`src/rtl/fifo_reader.sv`:
```
// fifo_reader: consumer side of a fifo; pops words and presents them downstream.
// Optional macro FIFO_READER_WORD_COUNT_EN enables the delivered-word counter.
module fifo_reader #(
    parameter int DATA_BITS = 10,
    parameter int CNT_BITS  = 8
) (
    input  logic                 clk,
    input  logic                 reset,
    input  logic                 enable,
    input  logic                 fifo_empty_in,
    input  logic                 fifo_error_in,
    input  logic [DATA_BITS-1:0] fifo_data_in,
    input  logic                 pause_in,
    output logic                 fifo_read,
    output logic [DATA_BITS-1:0] data_out,
    output logic                 valid_out,
    output logic                 error_out,
    output logic [CNT_BITS-1:0]  word_count
);

    typedef enum logic [1:0] {
        IDLE,
        ACTIVE,
        HOLD,
        ERR
    } state_t;

    state_t state;
    state_t state_nxt;
    logic   rd_d1;

    // State register; ERR is only left through reset.
    always_ff @(posedge clk or negedge reset) begin
        if (!reset) begin
            state <= IDLE;
        end else begin
            state <= state_nxt;
        end
    end

    // Next state and pop strobe; error beats enable, enable beats pause.
    always_comb begin
        state_nxt = state;
        fifo_read = 1'b0;
        if (fifo_error_in) begin
            state_nxt = ERR;
        end else begin
            unique case (state)
                IDLE:   if (enable) state_nxt = ACTIVE;
                ACTIVE: begin
                    if (!enable)       state_nxt = IDLE;
                    else if (pause_in) state_nxt = HOLD;
                end
                HOLD: begin
                    if (!enable)        state_nxt = IDLE;
                    else if (!pause_in) state_nxt = ACTIVE;
                end
                ERR:    state_nxt = ERR;
                default: state_nxt = IDLE;
            endcase
        end
        fifo_read = (state == ACTIVE) & enable & ~pause_in
                  & ~fifo_empty_in & ~fifo_error_in;
    end

    // Capture the popped word one cycle after the pop; error flag is sticky.
    always_ff @(posedge clk or negedge reset) begin
        if (!reset) begin
            rd_d1     <= 1'b0;
            data_out  <= '0;
            valid_out <= 1'b0;
            error_out <= 1'b0;
        end else begin
            rd_d1     <= fifo_read;
            valid_out <= rd_d1;
            error_out <= error_out | fifo_error_in;
            if (rd_d1) begin
                data_out <= fifo_data_in;
            end
        end
    end

`ifdef FIFO_READER_WORD_COUNT_EN
    logic [CNT_BITS-1:0] cnt;

    // Count delivered words, wrapping at 2^CNT_BITS.
    always_ff @(posedge clk or negedge reset) begin
        if (!reset) begin
            cnt <= '0;
        end else if (valid_out) begin
            cnt <= cnt + CNT_BITS'(1);
        end
    end

    assign word_count = cnt;
`else
    assign word_count = '0;
`endif

endmodule
```
`config.mk`:
```
export PLATFORM = ihp-sg13g2
export DESIGN_NAME = fifo_reader
export DESIGN_NICKNAME = d
export VERILOG_FILES = /design/src/rtl/fifo_reader.sv
export SDC_FILE = /design/constraint.sdc
export NUM_CORES = 1
export LEC_CHECK = 0
export ABC_AREA = 1
export CAP_MARGIN = 20
export CELL_PAD_IN_SITES_DETAIL_PLACEMENT = 0
export CELL_PAD_IN_SITES_GLOBAL_PLACEMENT = 1
export CORE_AREA = 18 18 81 84
export DETAILED_ROUTE_END_ITERATION = 8
export DIE_AREA = 0 0 99 102
export DONT_BUFFER_PORTS = 1
export PLACE_DENSITY_LB_ADDON = 0.15
export SLEW_MARGIN = 20
export SYNTH_ARGS = -nofsm -noshare
export SYNTH_HDL_FRONTEND = slang
export SYNTH_SLANG_ARGS = --single-unit
export TNS_END_PERCENT = 100
```
`constraint.sdc`:
```
create_clock -name clk -period 0.8 [get_ports clk]
set_input_delay 0.16 -clock clk [delete_from_list [all_inputs] [get_ports clk]]
set_output_delay 0.16 -clock clk [all_outputs]
set_load 0.005 [all_outputs]
```
Word level (Yosys, flattened, before mapping)
Cells that the tools add are included.
- eq/ne operators: 6
- multiplexer cells: 7
- bitwise operators: 8
- reduce and logical (&&, ||, !) cells: 2
- operators with widths (kind ; count):
    2-to-1 mux 2 bit ; 6
    inequality test 4 bit (second input constant) ; 2
    case mux 2 bit (4 select lines) ; 1
    AND 1 bit ; 4
    equality test 2 bit (second input constant) ; 2
    inequality test 3 bit (second input constant) ; 1
    NOT 1 bit ; 3
    AND reduction 3 bit ; 1
    equality test 2 x 1 -> 1 bit (second input constant) ; 1
    logical NOT 2 bit ; 1
    bitwise OR 1 bit ; 1
- register bits after elaboration: 15
- logic and storage cells: 28

Logic depth before layout (Yosys ltp)
Gate-level depths: netlist of run 1.
- depth after elaboration: 5
- depth in mapped cells: 3

Least setup slack after synthesis of run 1
Ideal clock, no wire load.
- path type: reg-to-reg
- start: register rd_d1
- end: register data_out[0]
- data arrival time: 442 ps
- required time: 678 ps
- setup slack: 237 ps
- cell stages (with the launch flop): 3
- clock period less this slack: 563 ps
- path through: dfrbpq_1 buf_16 mux2_1
- RTL lines (what ; RTL line ; source):
    start: declaration ; 30 ; logic rd_d1;
    start signal: assignment ; 74 ; rd_d1 <= fifo_read;
    end signal: assignment ; 78 ; data_out <= fifo_data_in;
    end: declaration ; 15 ; output logic [DATA_BITS-1:0] data_out,
No word-level cell between the ends.

Worst setup path in the final report of run 1
- start: register state[1]
- end: output fifo_read
- cells in the longest elaborated chain, start to end: 5
- RTL lines (what ; RTL line ; source):
    start: declaration ; 28 ; state_t state;
    start signal: assignment ; 37 ; state <= state_nxt;
    equality test 2 x 1 -> 1 bit ; 62 ; fifo_read = (state == ACTIVE) & enable & ~pause_in
    AND 1 bit (2 in a row) ; 62 ;
    AND 1 bit (2 in a row) ; 63 ; & ~fifo_empty_in & ~fifo_error_in;
    end: declaration ; 14 ; output logic fifo_read,
Every way passes these cells.

==> flow_summary.toml, run 1 <==
[setup_path]
reg2regPathDepth = 2
worstReg2RegStart = "rd_d1"
start_kind = "register"
slowest_delay_ns = 0.20
critical_path_class = "reg2out"
path_max_fanout = 3
cp-startpoint = "state[1]"
worstPathArrival_ns = 0.58
cp_slowest_cell = "dfrbpq_2"
worst_setup_path_end_kind = "primary output"
path_cells = "nand2b_1 -> nor3_2"
cp_data_required_time_ns = 0.64

[power_and_ir_drop]
sw_frac_of_total = 0.139
seqPwrFrac = 0.765
power.share.clock = 0.218
p_per_area_nw_per_um2 = 1150
p_switching_mw = 0.187
combPwrFrac = 0.017
power_leakage_nw = 180
max-vdd-ir-drop_mv = 2.36
p_int_mw = 1.16

[synth]
synth_top_area_share = 0.652
yosys_register_bits = 15
syn_area_per_cell_um2 = 24.0
synth_seq_area_share = 0.652
yosys_warnings = 1
synthCells = 47
ys_top_cells_by_area = "dfrbpq_1 65%, mux2_1 16%, buf_1 5.2%, buf_16 4.0%, nand2b_1 3.2%"
synth.distinct_cells = 13
yosysTopAreaCell = "dfrbpq_1"
syn_area_um2 = 1130

[outcome]
status = "completed"

[drt]
via_per_inst = 5.94
drt_iter0_drc = 33
wl_metal2_mm = 1.18
num_vias = 315
drcViolationCount = 0
wl_mm = 2.12
drt_first_pass_iters = 3
wl_per_cell_um = 40.1
ant_nets = 0
metal4_length_um = 0
dr_wl_metal3_um = 945

[floorplan]
die_w_um = 99
io_pins = 37
die_y_um = 102
start_util = 0.281
rows = 17
tap_cells = 0
coreArea_um2 = 4010
dieArea_um2 = 10100

[cells_and_area]
area_delta_synth_final_pct = 3.54
nFillCells = 271
n_antenna_cell = 0
drive_above_1_share = 0.170
layout.nets = 70

[global_route]
top_usage_layer = "Metal2"
antenna_found_initial = 0
grt_pass1_wl_mm = 2.93
use_metal4 = 0
grt_use_metal2 = 0.0752
grt-ovfl-total = 0
grt_use_metal3 = 0.0513
grt_max_degree = 16
grt_usage = 0.0311
grt_pass1_vias = 375

[timing]
setup_viol = 0
rsz0062_at_grt = "true"
setup_tns_ns = 0
fin_crit_ns = 0.736
tightest_slew_ns = 0.127
skew_ns = 0.00527
relSlewSlack = 0.949
hold_viol_final = 0
fmax_mhz = 1360
drv_fanout = 0
setup_ws_ns = 0.0639
period_share = 0.920
finalMaxSlewViolations = 0

[clock_network]
cts_max_level = 2
numCtsBuffers = 5
cts_hold_buf = 0
cts_tree = "built"
clkTransAtPathRegs_ns = 0.05
cts_buffer_depth = 2
clock_sinks = 15
insertion_delay_ns = 0.18
ctsRootBufferMaster = "buf_2"

[hold_path]
worstHoldPathType = "in2async"

[placement]
post-place-ws_ns = 0.150
io_buffers = 0
gp_congestion = 0.505
hpwl_mm = 1.69

[run]
max_cap_viol_count = 0
[worst paths after layout]
kind                            slack (ns)     endpoint
worst min register to register        0.31    error_out
worst min-delay path                  0.07  data_out[0]
max in group asynchronous             0.70  data_out[3]
worst max-delay path                  0.06    fifo_read
min in group clk                      0.09     state[1]
worst max register to register        0.15  data_out[9]
[critical path, delay by kind of cell (launching register included)]
kind | cells | cell delay [ns]
simple gates | 2 | 0.21
flops | 1 | 0.20
[sequential cells by signal (all words and copies together), names as in the netlist]
name and flops:
valid_out 1, state 2, error_out 1, data_out 10, rd_d1 1
[metal layers]
layer | share of wire | up-vias
Metal5 | 0 | -
Metal4 | 0 | 0
Metal3 | 0.44 | 0
Metal2 | 0.56 | 152
Metal1 | - | 163
[synthesized netlist by cell type (all sizes together)]
master	number
dfrbpq	15
mux2	10
buf	9
nand2b	4
nand2	2
a21oi	1
inv	1
nand3	1
nor2	1
nor3	1
o21ai	1
tielo	1
[layout by cell type, fill, tap and decap left out]
cell | synthesis | layout
buf_2 | 0 | 5
nor3_2 | 0 | 1
buf_8 | 0 | 1
a21oi_1 | 1 | 1
nand2b_1 | 4 | 4
o21ai_1 | 1 | 1
tielo | 1 | 8
nand2_1 | 2 | 2
buf_1 | 8 | 1
mux2_1 | 10 | 10
inv_1 | 1 | 2
nand3_1 | 1 | 1
dfrbpq_2 | 0 | 2
nor2_1 | 1 | 1
dfrbpq_1 | 15 | 13
[power groups by stage]
stage          sequential (mW)  clock (mW)  combinational [mW]
2_1_floorplan             1.04           0              0.0262
3_3_place_gp              1.04           0              0.0197
3_5_place_dp              1.04           0              0.0205
4_1_cts                   1.03       0.307              0.0216
5_1_grt                   1.03       0.336              0.0264
6_report                  1.03       0.293              0.0231
[stage by stage]
| step | hold slack [ns] | cell area, µm² | power (mW) | instances | util |
|---|---|---|---|---|---|
| after detailed placement | 0.264 | 1100 | 1.06 | 46 | 0.274 |
| after floorplan | 0.240 | 1180 | 1.06 | 54 | - |
| after global placement | 0.265 | 1100 | 1.06 | 46 | 0.274 |
| final | 0.0730 | 1170 | 1.35 | 53 | 0.291 |
| after global routing | 0.0495 | 1170 | 1.39 | 53 | 0.291 |
| after CTS | 0.0661 | 1160 | 1.36 | 52 | 0.288 |
[cell type report]
| type | instances | area [µm²] | share of cell area |
|---|---|---|---|
| sequential | 15 | 738 | 0.633 |
| multi-input combinational | 21 | 283 | 0.243 |
| inverter | 1 | 5.44 | 0.00467 |
| clock inverter | 1 | 5.44 | 0.00467 |
| tie | 8 | 58.1 | 0.0498 |
| clock buffer | 5 | 45.4 | 0.0389 |
| timing repair buffer | 2 | 30.8 | 0.0264 |
[cells by family (layout without fill, tap and decap cells)]
group | count (synthesis) | count (layout) | share of synthesized area
muxes | 10 | 10 | 0.161
buffers and inverters | 10 | 9 | 0.0966
DFF | 15 | 15 | 0.652
other | 1 | 8 | 0.00644
and+or+nand+nor | 9 | 9 | 0.0676
AOI/OAI and AO/OA | 2 | 2 | 0.0161
[what timing repair did]
action | CTS | global route
pin swaps | 0 | 1
endpoints found under the setup margin | 1 | 1
setup buffers | 0 | 1
gates resized for setup | 1 | 2
(Power assumes the default switching activity.)
==> run 2: changes to the inputs <==
--- a/config.mk
+++ b/config.mk
@@ -13,7 +13,7 @@
 export DETAILED_ROUTE_END_ITERATION = 8
 export DIE_AREA = 0 0 99 102
 export DONT_BUFFER_PORTS = 1
-export PLACE_DENSITY_LB_ADDON = 0.15
+export PLACE_DENSITY = 0.5
 export SLEW_MARGIN = 20
 export SYNTH_ARGS = -nofsm -noshare
 export SYNTH_HDL_FRONTEND = slang
==> run 2 against run 1 <==
Clock-buffer cell count stayed put. Sequential share of layout area is 0.34 points higher. Critical path depth stayed put. Wire length shrank 9.1%. Global-route usage decreased by 0.20 points. Clock skew fell by 0.0042 ns. Power is 0.30% lower. Register-to-register slack worse by 0.02 ns. Flip-flop and latch count stayed put. Critical endpoint unchanged. Largest power group unchanged. Highest routed layer unchanged.
==> flow_summary.toml, run 2 (same netlist as run 1, synthesis figures left out) <==
[placement]
hpwl_mm = 1.53
post-place-ws_ns = 0.130
io_buffers = 0
gp_congestion = 0.478

[floorplan]
start_util = 0.281
rows = 17
tap_cells = 0
coreArea_um2 = 4010
dieArea_um2 = 10100
die_y_um = 102
io_pins = 37
die_w_um = 99

[timing]
fin_crit_ns = 0.735
rsz0062_at_grt = "false"
setup_viol = 0
period_share = 0.918
skew_ns = 0.00103
relSlewSlack = 0.937
fmax_mhz = 1360
setup_tns_ns = 0
drv_fanout = 0
finalMaxSlewViolations = 0
tightest_slew_ns = 0.158
hold_viol_final = 0
setup_ws_ns = 0.0654

[clock_network]
cts_buffer_depth = 2
ctsRootBufferMaster = "buf_2"
clock_sinks = 15
cts_max_level = 2
clkTransAtPathRegs_ns = 0.05
cts_setup_buffers = 0
cts_tree = "built"
numCtsBuffers = 5
cts_hold_buf = 0
insertion_delay_ns = 0.18

[global_route]
grt_usage = 0.0291
grt_max_degree = 16
antenna_found_initial = 0
grt_pass1_vias = 354
grt-ovfl-total = 0
grt_pass1_wl_mm = 2.82

[drt]
num_vias = 305
ant_nets = 0
via_per_inst = 5.87
wl_per_cell_um = 37.1
drt_iter0_drc = 8
drcViolationCount = 0
wl_mm = 1.93
drt_first_pass_iters = 3

[setup_path]
critical_path_class = "reg2out"
slowest_delay_ns = 0.20
path_max_fanout = 3
worst_setup_path_end_kind = "primary output"
cp_data_required_time_ns = 0.64
cp-startpoint = "state[1]"
worstReg2RegStart = "rd_d1"
worstPathArrival_ns = 0.57
cp_slowest_cell = "dfrbpq_2"
start_kind = "register"
path_cells = "nand2b_1 -> nor3_2"

[cells_and_area]
layout.nets = 69
top_register = "data_out"
area_delta_synth_final_pct = 2.74
largest_reg_flops = 10
n_antenna_cell = 0
final_cell_mix = "14 x dfrbpq_1, 10 x mux2_1, 8 x tielo"
drive_above_1_share = 0.154
largestRegisters = "data_out: 10 flops, state: 2 flops"
final_common_cell = "dfrbpq_1"

[power_and_ir_drop]
power_leakage_nw = 181
p_per_area_nw_per_um2 = 1160
max-vdd-ir-drop_mv = 2.87

[hold_path]
worstHoldPathType = "in2async"

[outcome]
status = "completed"

[run]
max_cap_viol_count = 0
## run 2: changes by cell type in the layout (fill, tap and decap cells not counted)
| cell | previous run | this run |
|---|---|---|
| dfrbpq_1 | 13 | 14 |
| buf_1 | 1 | 0 |
| dfrbpq_2 | 2 | 1 |
## run 2: path summary, 6_finish.rpt
check | end | slack (ns) | cells past startpoint
worst max register to register | data_out[5] | 0.13 | 2
worst min-delay path | data_out[9] | 0.07 | 0
min in group clk | state[1] | 0.08 | 2
worst min register to register | error_out | 0.30 | 1
worst max-delay path | fifo_read | 0.07 | 2
max in group asynchronous | error_out | 0.70 | 0
## run 2: timing repair
item,CTS,global route
setup endpoints to repair,1,1
pin swaps,0,1
hold endpoints to repair,0,0
gates resized for setup,1,1
gates cloned,0,0
## run 2: critical path: cells and delay by family, from the launching register on
kind          cells  cell delay [ns]
simple gates      2             0.20
flops             1             0.20
## run 2: where the power goes
part	switching [mW]	total (mW)	internal (mW)
combinational	0.0100	0.0223	0.0122
clock	0.163	0.290	0.127
sequential	0.00967	1.03	1.02
total	0.183	1.34	1.16
## run 2: layout make-up
class / instances / area (µm²)
clock buffers: 5 / 45.4
clock inverters: 1 / 5.44
fillers: 269 / 2850
inverters: 1 / 5.44
multi-input cells: 21 / 283
flip-flops and latches: 15 / 737
tie cells: 8 / 58.1
repair buffers: 1 / 23.6
## run 2: per-layer routing
layer	up-vias	track usage	wire length [µm]
Metal2	145	0.0639	941
Metal5	-	0	0
Metal4	0	0	0
Metal3	0	0.0531	990
Metal1	160	-	-
## run 2: metrics by stage
stage	utilization	power [mW]	cell area (µm²)	std cells	hold slack, ns
after floorplan	-	1.06	1180	54	0.240
after global placement	0.274	1.06	1100	46	0.265
after detailed placement	0.274	1.06	1100	46	0.263
after CTS	0.288	1.36	1160	52	0.0680
after global routing	0.289	1.40	1160	52	0.0471
final	0.289	1.34	1160	52	0.0749
